<file path="src/rtl/uart_pkg.sv">
// Shared UART definitions: frame constants, receiver state codes and the
// bit-timing helper used by both the transmitter divider and the receiver.
package uart_pkg;

  localparam int DATA_BITS  = 8;
  localparam int OVERSAMPLE = 3;

  typedef enum logic [2:0] {
    RX_IDLE      = 3'd0,
    RX_START     = 3'd1,
    RX_DATA      = 3'd2,
    RX_STOP      = 3'd3,
    RX_WAIT_IDLE = 3'd4
  } rx_state_t;

  // Even number of clk cycles per sample so the half-period load is exact.
  function automatic int uart_tick_cycles(input int clk_hz, input int baud);
    return ((clk_hz / (baud * OVERSAMPLE)) / 2) * 2;
  endfunction

endpackage

</file>
<file path="src/rtl/uart_rx_tick_gen.sv">
// Free-running sample tick generator; a load re-phases it to half a sample
// period so the following ticks fall in the middle of each sample slot.
module uart_rx_tick_gen #(
  parameter int TICK_CYCLES = 34
) (
  input  logic clk,
  input  logic rst_n,
  input  logic load,
  output logic tick
);

  localparam int CW = (TICK_CYCLES > 1) ? $clog2(TICK_CYCLES) : 1;

  logic [CW-1:0] cnt;

  always_ff @(posedge clk or negedge rst_n) begin
    if (!rst_n) begin
      cnt <= '0;
    end else if (load) begin
      cnt <= CW'(TICK_CYCLES / 2 - 1);
    end else if (cnt == '0) begin
      cnt <= CW'(TICK_CYCLES - 1);
    end else begin
      cnt <= cnt - 1'b1;
    end
  end

  assign tick = (cnt == '0) && !load;

endmodule

</file>
<file path="src/rtl/uart_rx.sv">
// 8N1 UART receiver with 3x oversampling, majority vote per bit and a
// one-entry holding register with framing-error and overrun reporting.
module uart_rx
  import uart_pkg::*;
#(
  parameter int CLOCK_FREQUENCY = 1_000_000,
  parameter int BAUD_RATE       = 9600
) (
  input  logic                 Clk,
  input  logic                 Reset,
  input  logic                 RxWire,
  output logic [DATA_BITS-1:0] RxData,
  output logic                 RxValid,
  input  logic                 RxAck,
  output logic                 RxFrameError,
  output logic                 RxOverrun,
  output logic                 RxBusy,
  output logic [2:0]           RxState
);

  localparam int TICK_CYCLES = uart_tick_cycles(CLOCK_FREQUENCY, BAUD_RATE);

  logic                 sync1, rx_s;
  rx_state_t            state, state_next;
  logic [1:0]           phase;
  logic [1:0]           samples;
  logic [2:0]           bit_cnt;
  logic [DATA_BITS-1:0] shift;
  logic                 deliver;
  logic                 tick, start_load, sample_tick, bit_done, maj;

  always_ff @(posedge Clk or negedge Reset) begin
    if (!Reset) begin
      sync1 <= 1'b1;
      rx_s  <= 1'b1;
    end else begin
      sync1 <= RxWire;
      rx_s  <= sync1;
    end
  end

  assign start_load  = (state == RX_IDLE) && !rx_s;
  assign sample_tick = tick && (state != RX_IDLE);
  assign bit_done    = sample_tick && (phase == 2'(OVERSAMPLE - 1));
  assign maj         = (samples[0] & samples[1]) | (samples[0] & rx_s) |
                       (samples[1] & rx_s);

  uart_rx_tick_gen #(.TICK_CYCLES(TICK_CYCLES)) u_tick_gen (
    .clk   (Clk),
    .rst_n (Reset),
    .load  (start_load),
    .tick  (tick)
  );

  always_ff @(posedge Clk or negedge Reset) begin
    if (!Reset) begin
      state <= RX_IDLE;
    end else begin
      state <= state_next;
    end
  end

  always_comb begin
    state_next = state;
    case (state)
      RX_IDLE:      if (!rx_s) state_next = RX_START;
      RX_START:     if (bit_done) state_next = maj ? RX_IDLE : RX_DATA;
      RX_DATA:      if (bit_done && bit_cnt == 3'd7) state_next = RX_STOP;
      RX_STOP:      if (bit_done) state_next = maj ? RX_IDLE : RX_WAIT_IDLE;
      RX_WAIT_IDLE: if (rx_s) state_next = RX_IDLE;
      default:      state_next = RX_IDLE;
    endcase
  end

  always_ff @(posedge Clk or negedge Reset) begin
    if (!Reset) begin
      phase        <= '0;
      samples      <= '0;
      bit_cnt      <= '0;
      shift        <= '0;
      deliver      <= 1'b0;
      RxFrameError <= 1'b0;
    end else begin
      if (start_load) begin
        phase <= '0;
      end else if (sample_tick) begin
        phase <= (phase == 2'(OVERSAMPLE - 1)) ? 2'd0 : phase + 2'd1;
      end
      if (sample_tick && phase == 2'd0) samples[0] <= rx_s;
      if (sample_tick && phase == 2'd1) samples[1] <= rx_s;
      if (state == RX_START && bit_done) begin
        bit_cnt <= '0;
      end else if (state == RX_DATA && bit_done) begin
        bit_cnt <= bit_cnt + 3'd1;
        shift   <= {maj, shift[DATA_BITS-1:1]};
      end
      deliver      <= (state == RX_STOP) && bit_done && maj;
      RxFrameError <= (state == RX_STOP) && bit_done && !maj;
    end
  end

  // Holding register: RxValid is a level that stays high until RxAck is seen.
  // A byte arriving while RxValid is high is kept only if RxAck is high in that
  // same cycle; otherwise it is dropped and RxOverrun pulses.
  always_ff @(posedge Clk or negedge Reset) begin
    if (!Reset) begin
      RxData    <= '0;
      RxValid   <= 1'b0;
      RxOverrun <= 1'b0;
    end else begin
      RxOverrun <= 1'b0;
      if (deliver) begin
        if (!RxValid || RxAck) begin
          RxData  <= shift;
          RxValid <= 1'b1;
        end else begin
          RxOverrun <= 1'b1;
        end
      end else if (RxAck) begin
        RxValid <= 1'b0;
      end
    end
  end

  assign RxBusy  = (state != RX_IDLE);
  assign RxState = state;

endmodule

</file>
<file path="config.mk">
export PLATFORM = ihp-sg13g2
export DESIGN_NAME = uart_rx
export DESIGN_NICKNAME = d
export VERILOG_FILES = /design/src/rtl/uart_pkg.sv /design/src/rtl/uart_rx_tick_gen.sv /design/src/rtl/uart_rx.sv
export SDC_FILE = /design/constraint.sdc
export NUM_CORES = 1
export LEC_CHECK = 0
export BUFFER_PORTS_ARGS = -buffer_cell sg13g2_buf_2
export CELL_PAD_IN_SITES_DETAIL_PLACEMENT = 2
export CELL_PAD_IN_SITES_GLOBAL_PLACEMENT = 2
export CORE_ASPECT_RATIO = 1.2
export CORE_MARGIN = 30
export CORE_UTILIZATION = 40
export CTS_CLUSTER_SIZE = 4
export DETAILED_ROUTE_END_ITERATION = 10
export GPL_ROUTABILITY_DRIVEN = 1
export PLACE_DENSITY = 0.82
export SYNTH_ARGS = -nofsm -noshare
export SYNTH_HDL_FRONTEND = slang
export SYNTH_SLANG_ARGS = --single-unit
</file>
<file path="constraint.sdc">
create_clock -name Clk -period 1.8 [get_ports Clk]
set_input_delay 0 -clock Clk [delete_from_list [all_inputs] [get_ports Clk]]
set_output_delay 0 -clock Clk [all_outputs]
set_load 0.01 [all_outputs]
</file>
Word level (Yosys, flattened, before mapping) --
Index checks and enable logic that the tools add are counted.
Operators by class: add/subtract/negate cells 3, equal/unequal tests 13, multiplexer cells 20, bitwise logic cells 6, reductions and logical operators 28
Operators by type and width (count):
- two-way mux 3 bit | 8
- case mux 3 bit (5 select lines) | 1
- logical AND 1 bit | 12
- two-way mux 6 bit | 2
- != test 2 bit, second input constant | 5
- two-way mux 2 bit | 4
- == test 3 x 2 -> 1 bit, second input constant | 2
- == test 3 bit, second input constant | 2
- zero test 6 bit | 1
- AND reduction 2 bit | 3
- nonzero test 2 bit | 3
- subtractor 6 x 1 -> 6 bit, second input constant | 1
- two-way mux 1 bit | 5
- AND reduction 5 bit | 1
- zero test 1 bit | 4
- adder 3 x 1 -> 3 bit, second input constant | 1
- AND 1 bit | 3
- == test 3 x 1 -> 1 bit, second input constant | 1
- zero test 3 bit | 1
- nonzero test 3 bit | 1
- adder 2 x 1 -> 2 bit, second input constant | 1
- == test 2 x 1 -> 1 bit, second input constant | 1
- == test 2 bit, second input constant | 1
- zero test 2 bit | 1
- other kinds (4) | 5
Storage, ports and cells: register bits after elaboration 38, input port bits 4

Longest topological paths before layout --
Gate-level depths: netlist of the first run.
depth after elaboration 9, mapped depth 5, gate-level depth less buffers 4

Hierarchy --
A second synthesis of the first run with hierarchy kept.
Second synthesis, totals: cell total of the unflattened synthesis 132, area total of the unflattened synthesis 2932.1 um^2
By module, submodules not included:
- uart_rx | times used 1, cells an instance 102, area an instance 2402.3 um^2, seq. area each 1567.6 um^2
- uart_rx_tick_gen | times used 1, cells an instance 30, area an instance 529.8 um^2, seq. area each 293.9 um^2

Worst setup path before layout of the first run --
Ideal clock, no wire load.
kind reg2reg, start reg u_tick_gen.cnt[0], end reg shift[0], library setup time 0.122 ns, arrival 1.070 ns, path slack 0.608 ns, stages on the path, launching flop included 5, clock period less this slack 1.192 ns, cell sequence dfrbpq_1 > nor4_2 > nand2_2 > nor4_2 > mux2_1
On the way: cells in the longest elaborated chain, start to end 7, elaborated cells on any way between the ends 8, those cells by class bitwise: 1; reduce/logical: 7
Ends and longest elaborated chain:
- start, declared | RTL line uart_rx_tick_gen.sv:14 | logic [CW-1:0] cnt;
- start signal, assigned | RTL line uart_rx_tick_gen.sv:20 | cnt <= CW'(TICK_CYCLES / 2 - 1);
- start signal, assigned | RTL line uart_rx_tick_gen.sv:22 | cnt <= CW'(TICK_CYCLES - 1);
- start signal, assigned | RTL line uart_rx_tick_gen.sv:24 | cnt <= cnt - 1'b1;
- zero test 6 bit (*) | RTL line uart_rx_tick_gen.sv:28 | assign tick = (cnt == '0) && !load;
- logical AND 1 bit (*) | RTL line uart_rx_tick_gen.sv:28
- logical AND 1 bit (*) | RTL line uart_rx.sv:43 | assign sample_tick = tick && (state != RX_IDLE);
- logical AND 1 bit (*) | RTL line uart_rx.sv:44 | assign bit_done = sample_tick && (phase == 2'(OVERSAMPLE - 1));
- logical AND 1 bit | RTL line uart_rx.sv:91 | if (state == RX_START && bit_done) begin
- inverter 1 bit (no source line)
- AND reduction 2 bit (no source line) (*)
- end signal, assigned | RTL line uart_rx.sv:95 | shift <= {maj, shift[DATA_BITS-1:1]};
- end, declared | RTL line uart_rx.sv:28 | logic [DATA_BITS-1:0] shift;
Mark *: on every way between the ends. The rest lies on a longest branch, timed or not. A chain may end at the register's enable or synchronous reset.

Final worst setup path of the first run --
start reg u_tick_gen.cnt[0], end reg shift[5]
Same word-level chain as after synthesis.

==> results of run 1 <==
## report_power, final
part	internal (mW)	total (mW)	switching, mW
Clock	0.186	0.372	0.186
Combinational	0.117	0.249	0.132
Sequential	1.29	1.37	0.0807
Total	1.60	2.00	0.399
## per-stage QoR
stage / worst slack (ns) / cells / utilization [%] / cell area, um2 / power, mW
final: 0.432 / 176 / 45.3 / 3370 / 2.00
after global placement: 0.519 / 163 / 42.9 / 3190 / 1.60
after global routing: 0.333 / 176 / 45.3 / 3370 / 2.08
after CTS: 0.441 / 176 / 45.3 / 3370 / 2.01
after detailed placement: 0.453 / 163 / 42.9 / 3190 / 1.63
after floorplan: 0.608 / 139 / - / 3010 / 1.55
## state kept, by name, indices dropped and copies added, names as in the netlist
register and flops:
RxState 3, shift 8, phase 2, sync1 1
RxOverrun 1, RxValid 1, rx_s 1, RxFrameError 1
deliver 1, bit_cnt 3, RxData 8, u_tick_gen.cnt 6
samples 2
## cells in the final DEF (no fill, tap or decap), drive strengths merged, types with 3 or more instances in the layout
master | synthesis | routed
or3 | 3 | 3
a22oi | 3 | 3
nor2b | 3 | 3
mux2 | 19 | 19
nand3 | 3 | 3
nor3 | 6 | 6
nand2b | 6 | 6
nor4 | 4 | 4
a21oi | 6 | 6
o21ai | 4 | 4
dfrbpq | 38 | 38
nand3b | 4 | 4
inv | 7 | 9
nor2 | 9 | 9
nand2 | 10 | 10
buf | 4 | 37
## logic make-up after synthesis
logic type | synth area share [%]
simple gates | 17.8
flops | 61.9
mux | 11.5
compound gates | 5.42
buf+inv | 2.96
xor+xnor | 0.483
## how the worst max path moves through the flow
stage | start | to
6_report | u_tick_gen.cnt[0]$_DFF_PN0_ | shift[5]$_DFFE_PN0P_
3_3_place_gp | u_tick_gen.cnt[0]$_DFF_PN0_ | shift[5]$_DFFE_PN0P_
5_1_grt | u_tick_gen.cnt[0]$_DFF_PN0_ | shift[5]$_DFFE_PN0P_
4_1_cts | u_tick_gen.cnt[0]$_DFF_PN0_ | shift[4]$_DFFE_PN0P_
3_5_place_dp | u_tick_gen.cnt[0]$_DFF_PN0_ | shift[4]$_DFFE_PN0P_
2_1_floorplan | u_tick_gen.cnt[0]$_DFF_PN0_ | shift[0]$_DFFE_PN0P_
## layer usage
layer	GRT usage, %	wire [um]	up-vias
Metal4	0	25	0
Metal2	9.76	3150	513
Metal1	-	-	594
Metal5	0	0	-
Metal3	5.35	2200	7
## what timing repair did
item / in CTS / in global routing
endpoints found under the setup margin: 0 / 0
hold endpoints to repair: 2 / 0
hold buffers: 2 / 0
## final cells by class
type                    count  area [um2]
clock buffers               9         131
clock inverters             2        10.9
fillers                   466        4070
inverters                   7        38.1
multi-input cells          90        1060
flip-flops and latches     38        1860
repair buffers             30         269
==> results_dict.tcl, run 1 <==
set metrics [dict create \
    status "finished, final reports clean" \
    die-area_um2 21600 \
    cts_tree "done" \
    setup.worst_path.end_class "flop" \
    clk_latency_ns 0.23 \
    period_minus_slack_ns 1.37 \
    initial_core_util_pct 40.4 \
    fin_setup_tns_ns 0 \
    final_antenna_net_count 0 \
    track_usage_pct 3.65 \
    syn_area_um2 3010 \
    drv_cap 0 \
    io_pins 19 \
    first_iter_violations 33 \
    finalCritPeriodShare_pct 76.0 \
    critical_path_class "flop to flop" \
    worst_slew_pin_slew_ns 0.487 \
    fp.dieH_um 155 \
    syn-instance-count 139 \
    final_nets 180 \
    cpMostUsedCell "nor4_2" \
    cpMaxStageDelayCell "nor4_2" \
    core_um2 7440 \
    hold_viol_final 0 \
    yosysWarnings 1 \
    synth_flop_cell "dfrbpq_1" \
    path_cells "nor4_2 > nand2_2 > nor4_2 > mux2_1" \
    io_buffers 18 \
    setup_violations 0 \
    wl_um 5370 \
    slew_headroom_pct 80.6 \
    powerDensity_nw_per_um2 592 \
    synth_nets 143 \
    cts_resized 0 \
    critical-path-max-stage-delay_ns 0.41 \
    antenna_found_initial 0 \
    post_drt_via_cell_ratio 6.33 \
    rows 25 \
    reg2reg_depth 4 \
    antenna_cells 0 \
    drv_fanout 0 \
    yosys.area.top_type_share_pct 61.9 \
    root_buffer "buf_4" \
    grt-ovfl-total 0 \
    rsz0062_at_grt "false" \
    worst_clock_skew_ns 0.00720 \
    yosysSeqAreaShare_pct 61.9 \
    power.leakage_nw 267 \
    worst-path-buf-inv 0 \
    clkSinkCount 38 \
    crit_cells 4 \
    drtPass1Iterations 4 \
    syn_area_per_cell_um2 21.6 \
    gp_congestion 0.512 \
    grt_pass1_vias 1267 \
    hold_class "input port to asynchronous set/reset pin" \
    yosysMostFrequentCell "dfrbpq_1" \
    grt_pass1_wl_um 8670 \
    grt_max_degree 9 \
    peakVddDrop_mv 3.01 \
    fp.dieW_um 139 \
    cp.arrival_ns 1.48 \
    route.vias.total 1114 \
    wire_per_inst_um 30.5 \
    cts_buffer_depth 2 \
    synth.largest_area_cell "dfrbpq_1" \
    maxSlewViolCount 0 \
    drive_above_1_share_pct 18.2 \
    r2r_slack_ns 0.43 \
    fmax_mhz 731 \
    r2r_start "u_tick_gen.cnt[0]$_DFF_PN0_" \
    htreeDepth 3 \
    crit_family "simple AND/OR/NAND/NOR gates" \
    clkTransAtPathRegs_ns 0.04 \
    cp.required_ns 1.91 \
    synth_cell_type_count 26 \
    post_cts.repair.setup_buffers 0 \
    taps 0 \
    drcViolationCount 0 \
    cp_max_fo 8 \
    cp-start-kind "flop" \
    fin_hold_ws_ns 0.0173 \
    r2r_end "shift[5]$_DFFE_PN0P_" \
    synthTopCellsByArea "dfrbpq_1, mux2_1, nand2_1" \
    ys_seq_elements 38 \
    syn2layout_area_growth_pct 11.9 \
    cts_made_buffers 9 \
    dp_hpwl_um 4200 \
    synth_common_cells "dfrbpq_1, mux2_1, nand2_1, nor2_1, inv_1" \
]
(Power assumes the default switching activity.)
==> run 2, diff against run 1 <==
--- a/config.mk
+++ b/config.mk
@@ -10,11 +10,11 @@
 export CELL_PAD_IN_SITES_GLOBAL_PLACEMENT = 2
 export CORE_ASPECT_RATIO = 1.2
 export CORE_MARGIN = 30
-export CORE_UTILIZATION = 40
+export CORE_UTILIZATION = 37
 export CTS_CLUSTER_SIZE = 4
 export DETAILED_ROUTE_END_ITERATION = 10
 export GPL_ROUTABILITY_DRIVEN = 1
-export PLACE_DENSITY = 0.82
+export PLACE_DENSITY = 0.79
 export SYNTH_ARGS = -nofsm -noshare
 export SYNTH_HDL_FRONTEND = slang
 export SYNTH_SLANG_ARGS = --single-unit
==> constraint.sdc (replaced) <==
create_clock -name Clk -period 1.2 [get_ports Clk]
set_input_delay 0 -clock Clk [delete_from_list [all_inputs] [get_ports Clk]]
set_output_delay 0 -clock Clk [all_outputs]
set_load 0.01 [all_outputs]
==> run 2 against run 1 <==
Flip-flop and latch count unchanged. Sequential share of layout area decreased by 1.8 points. Critical endpoint is now deliver$_DFF_PN0_. Sequential power increased by 50%.
==> results_dict.tcl, run 2 (synthesized netlist as in run 1, its figures left out) <==
set metrics [dict create \
    status "finished, final reports clean" \
    route.vias.total 1188 \
    cp-start-kind "flop" \
    place_area_um2 3250 \
    hold_class "flop to flop" \
    worst_slew_pin_slew_ns 0.418 \
    final_nets 192 \
    clk_latency_ns 0.22 \
    drv_fanout 0 \
    final_cell_mix "dfrbpq_1, mux2_1, buf_2, buf_1, buf_4" \
    cp.arrival_ns 1.25 \
    post_drt_via_cell_ratio 6.32 \
    clkTransAtPathRegs_ns 0.04 \
    critPathLaunch "u_tick_gen.cnt[3]$_DFF_PN0_" \
    final_util_pct 43.4 \
    pre_cts_ws_ns -0.00423 \
    drcViolationCount 0 \
    drive_above_1_share_pct 18.6 \
    clkSinkCount 38 \
    die-area_um2 22600 \
    syn2layout_area_growth_pct 15.7 \
    drtPass1Iterations 4 \
    reg.largest.list "RxData x8, shift x8, u_tick_gen.cnt x6" \
    drv_cap 0 \
    worstHoldStart "sync1$_DFF_PN1_" \
    slew_headroom_pct 83.3 \
    r2r_start "u_tick_gen.cnt[3]$_DFF_PN0_" \
    htreeDepth 3 \
    grt-ovfl-total 0 \
    root_buffer "buf_4" \
    setup.worst_path.end_class "flop" \
    setup_violations 0 \
    fp.dieW_um 142 \
    final_antenna_net_count 0 \
    core_um2 8020 \
    io_pins 19 \
    grt_max_degree 9 \
    initial_core_util_pct 37.5 \
    wl_um 5380 \
    powerDensity_nw_per_um2 864 \
    track_usage_pct 3.37 \
    wire_per_inst_um 28.6 \
    fp.dieH_um 159 \
    cts_made_buffers 9 \
    fillers 514 \
    taps 0 \
    maxSlewViolCount 0 \
    gp_congestion 0.479 \
    grt_pass1_vias 1251 \
    io_buffers 18 \
    fin_ws_ns 0.0568 \
    rows 26 \
    cts_buffer_depth 2 \
    cp_max_fo 5 \
    grt_pass1_wl_um 8200 \
    finalCritPeriodShare_pct 95.3 \
    final_common_cell "dfrbpq_1" \
    peakVddDrop_mv 5.94 \
    worst_clock_skew_ns 0.00332 \
    fin_setup_tns_ns 0 \
    cts_tree "done" \
    antenna_cells 0 \
    critical_path_class "flop to flop" \
    power.leakage_nw 295 \
    hold_viol_final 0 \
    rsz0062_at_grt "true" \
    period_minus_slack_ns 1.14 \
    dp_hpwl_um 4140 \
    cp.required_ns 1.30 \
    fmax_mhz 875 \
    first_iter_violations 33 \
    stdcell_area_um2 3480 \
    antenna_found_initial 0 \
]
[run 2: per-stage QoR]
stage	std cells	power [mW]	hold slack (ns)
2_1_floorplan	139	2.32	0.0508
3_3_place_gp	170	2.42	0.114
3_5_place_dp	170	2.46	0.114
4_1_cts	185	3.02	0.198
5_1_grt	188	3.14	0.203
6_report	188	3.01	0.196
[run 2: cell type report]
cell class | count | area, um2 | area share, %
clock inverters | 2 | 10.9 | 0.313
multi-input cells | 90 | 1070 | 30.6
repair buffers | 42 | 374 | 10.7
clock buffers | 9 | 131 | 3.75
inverters | 7 | 38.1 | 1.09
flip-flops and latches | 38 | 1860 | 53.5
[run 2: worst paths after layout]
path / end / slack [ns] / cells after the start
setup / recovery: deliver$_DFF_PN0_ / 0.06 / 5
hold / removal: rx_s$_DFF_PN1_ / 0.20 / 0
setup reg to reg: deliver$_DFF_PN0_ / 0.06 / 5
hold reg to reg: rx_s$_DFF_PN1_ / 0.20 / 0
max in group asynchronous: shift[5]$_DFFE_PN0P_ / 0.44 / 4
min in group asynchronous: u_tick_gen.cnt[2]$_DFF_PN0_ / 0.34 / 2
[run 2: worst max-delay path, stage by stage, from the launching register on]
cell and delay (ns):
dfrbpq_1 0.20, or4_2 0.30, nor4_2 0.19, nand3_1 0.17, buf_1 0.11, nor2_1 0.05
[run 2: report_power, final]
part	total, mW	switching (mW)	internal [mW]
registers	2.05	0.107	1.94
logic	0.412	0.223	0.189
clock network	0.549	0.270	0.279
total	3.01	0.599	2.41
[run 2: repair_timing]
item / CTS / global route
pin swaps: 1 / 5
hold endpoints to repair: 7 / 0
resized for setup: 0 / 2
hold buffers: 3 / 0
setup buffers: 1 / 3
endpoints found under the setup margin: 1 / 15
[run 2: layer usage]
metal   routed length [um]  up-vias  GRT usage (%)
Metal1                   -      625              -
Metal2                3170      546           8.89
Metal3                2180       15           4.95
Metal4                  28        2              0
Metal5                   4        -              0
==> run 3, diff against run 2 <==
--- a/config.mk
+++ b/config.mk
@@ -10,11 +10,12 @@
 export CELL_PAD_IN_SITES_GLOBAL_PLACEMENT = 2
 export CORE_ASPECT_RATIO = 1.2
 export CORE_MARGIN = 30
-export CORE_UTILIZATION = 37
+export CORE_UTILIZATION = 40
 export CTS_CLUSTER_SIZE = 4
 export DETAILED_ROUTE_END_ITERATION = 10
 export GPL_ROUTABILITY_DRIVEN = 1
-export PLACE_DENSITY = 0.79
+export PLACE_DENSITY = 0.82
+export REMOVE_ABC_BUFFERS = 1
 export SYNTH_ARGS = -nofsm -noshare
 export SYNTH_HDL_FRONTEND = slang
 export SYNTH_SLANG_ARGS = --single-unit
==> constraint.sdc (replaced) <==
create_clock -name Clk -period 1.3 [get_ports Clk]
set_input_delay 0 -clock Clk [delete_from_list [all_inputs] [get_ports Clk]]
set_output_delay 0 -clock Clk [all_outputs]
set_load 0.01 [all_outputs]
==> run 3 against run 2 <==
Hold slack better by 0.00081 ns. Core utilization is 2.4 points higher. Wire length down 5.6%. Flip-flop and latch count stayed put. Global-route usage up 0.13 points. Register-to-register slack gained 0.04 ns. Via count is 7.2% lower. Total power is 8.2% lower. Setup slack improved by 0.038 ns. Critical path depth decreased by 1. Clock-buffer cell count unchanged. Sequential power decreased by 8%. Highest routed layer is now Metal3.
==> results_dict.tcl, run 3 (synthesized netlist as in run 1, its figures left out) <==
set metrics [dict create \
    status "finished, final reports clean" \
    powerDensity_nw_per_um2 810 \
    rsz0062_at_grt "false" \
    grt-ovfl-total 0 \
    post_drt_via_cell_ratio 6.13 \
    worst-path-buf-inv 0 \
    final_antenna_net_count 0 \
    cpMaxStageDelayCell "or4_2" \
    fp.dieW_um 139 \
    final_cell_mix "dfrbpq_1, mux2_1, buf_2, buf_1" \
    reg.largest.list "RxData x8, shift x8, u_tick_gen.cnt x6" \
    hold_viol_final 0 \
    internal_power_mw 2.21 \
    worst_clock_skew_ns 0.00622 \
    antenna_found_initial 0 \
    crit_cells 4 \
    switching_share_pct 19.9 \
    grt_pass1_wl_um 8230 \
    cts_tree "done" \
    crit_family "simple AND/OR/NAND/NOR gates" \
    path_cells "or4_2 > nor4_2 > nand3_1 > o21ai_1" \
    taps 0 \
    rows 25 \
    cp_max_fo 6 \
    cp.arrival_ns 1.31 \
    drcViolationCount 0 \
    pwr-share-seq_pct 68.6 \
    dr.max_layer_used "Metal3" \
    final_nets 184 \
    critical-path-max-stage-delay_ns 0.29 \
    first_iter_violations 31 \
    fin_hold_ws_ns 0.197 \
    route.vias.total 1103 \
    maxSlewViolCount 0 \
    reg2reg_depth 4 \
    grt_pass1_vias 1237 \
    setup.worst_path.end_class "flop" \
    grt_max_degree 9 \
    slew_headroom_pct 87.2 \
    hold_class "flop to flop" \
    clkSinkCount 38 \
    wl_um 5080 \
    clkTransAtPathRegs_ns 0.04 \
    io_pins 19 \
    fillers 460 \
    dp_hpwl_um 4020 \
    initial_core_util_pct 40.4 \
    final_common_cell "dfrbpq_1" \
    fin_setup_tns_ns 0 \
    clk_latency_ns 0.23 \
    netSwitchingPower_mw 0.549 \
    critical_path_class "flop to flop" \
    p_clk_share_pct 18.8 \
    place_area_um2 3220 \
    worst_slew_pin_slew_ns 0.321 \
    drive_above_1_share_pct 18.3 \
    cts_made_buffers 9 \
    syn2layout_area_growth_pct 13.3 \
    period_minus_slack_ns 1.21 \
    track_usage_pct 3.49 \
    wl_metal2_um 2950 \
    peakVddDrop_mv 7.57 \
    gp_congestion 0.501 \
    fmax_mhz 830 \
    setup_violations 0 \
    io_buffers 18 \
    antenna_cells 0 \
    cp.required_ns 1.40 \
    cts_buffer_depth 2 \
    stdcell_area_um2 3410 \
    die-area_um2 21600 \
    comb_power_share_pct 12.6 \
    power.leakage_nw 266 \
    cp-start-kind "flop" \
    drv_fanout 0 \
    dr_wl_metal4_um 0 \
    htreeDepth 3 \
    root_buffer "buf_4" \
    metal3_length_um 2140 \
    drtPass1Iterations 4 \
    wire_per_inst_um 28.2 \
    finalCritPeriodShare_pct 92.7 \
    worstHoldPathCells 0 \
    fp.dieH_um 155 \
    drv_cap 0 \
    core_um2 7440 \
]
-- run 3: cell count changes in the layout (fill, tap and decap cells not counted), sizes merged --
cell,previous run,this run
buf,48,40
-- run 3: area by class of cell --
type / count / area [um2] / area share, %
clock buffers: 9 / 131 / 3.83
inverters: 7 / 38.1 / 1.12
clock inverters: 2 / 10.9 / 0.319
multi-input cells: 90 / 1060 / 31.0
repair buffers: 34 / 308 / 9.05
flip-flops and latches: 38 / 1860 / 54.6
-- run 3: power by group through the flow --
| stage | combinational (mW) | sequential [mW] | clock (mW) |
|---|---|---|---|
| finish | 0.347 | 1.89 | 0.520 |
| global route | 0.392 | 1.91 | 0.588 |
| CTS | 0.353 | 1.89 | 0.540 |
| detailed placement | 0.348 | 1.91 | 0 |
| global placement | 0.324 | 1.90 | 0 |
| floorplan | 0.228 | 1.90 | 0 |
-- run 3: final timing paths --
kind,startpoint,to,slack (ns)
worst max-delay path,u_tick_gen.cnt[0]$_DFF_PN0_,RxState[2]$_DFFE_PN0P_,0.09
worst min-delay path,sync1$_DFF_PN1_,rx_s$_DFF_PN1_,0.20
worst max register to register,u_tick_gen.cnt[0]$_DFF_PN0_,RxState[2]$_DFFE_PN0P_,0.09
worst min register to register,sync1$_DFF_PN1_,rx_s$_DFF_PN1_,0.20
max in group asynchronous,Reset,RxData[0]$_DFFE_PN0P_,0.43
min in group asynchronous,Reset,u_tick_gen.cnt[4]$_DFF_PN0_,0.37
-- run 3: stage by stage --
step | instances | power [mW] | utilization [%] | worst slack, ns
3_3_place_gp | 166 | 2.23 | 43.2 | 0.102
4_1_cts | 179 | 2.79 | 45.6 | 0.0721
6_report | 180 | 2.76 | 45.8 | 0.0947
5_1_grt | 180 | 2.89 | 45.8 | 0.00878
2_1_floorplan | 135 | 2.13 | - | 0.108
3_5_place_dp | 166 | 2.26 | 43.2 | 0.0789
-- run 3: worst register-to-register path: cells and delay by family, from the launching register on --
kind,cells,stage delay [ns]
flops,1,0.23
compound gates,1,0.11
simple gates,3,0.75
-- run 3: repair_timing --
action | in CTS | in global routing
setup endpoints to repair | 0 | 1
hold endpoints to repair | 2 | 2
setup buffers | 0 | 0
resized for setup | 0 | 0
hold buffers | 2 | 1
-- run 3: routing by layer --
metal | vias to the layer above | track usage (%)
Metal5 | - | 0
Metal4 | 0 | 0
Metal3 | 0 | 5.46
Metal2 | 501 | 8.92
Metal1 | 602 | -
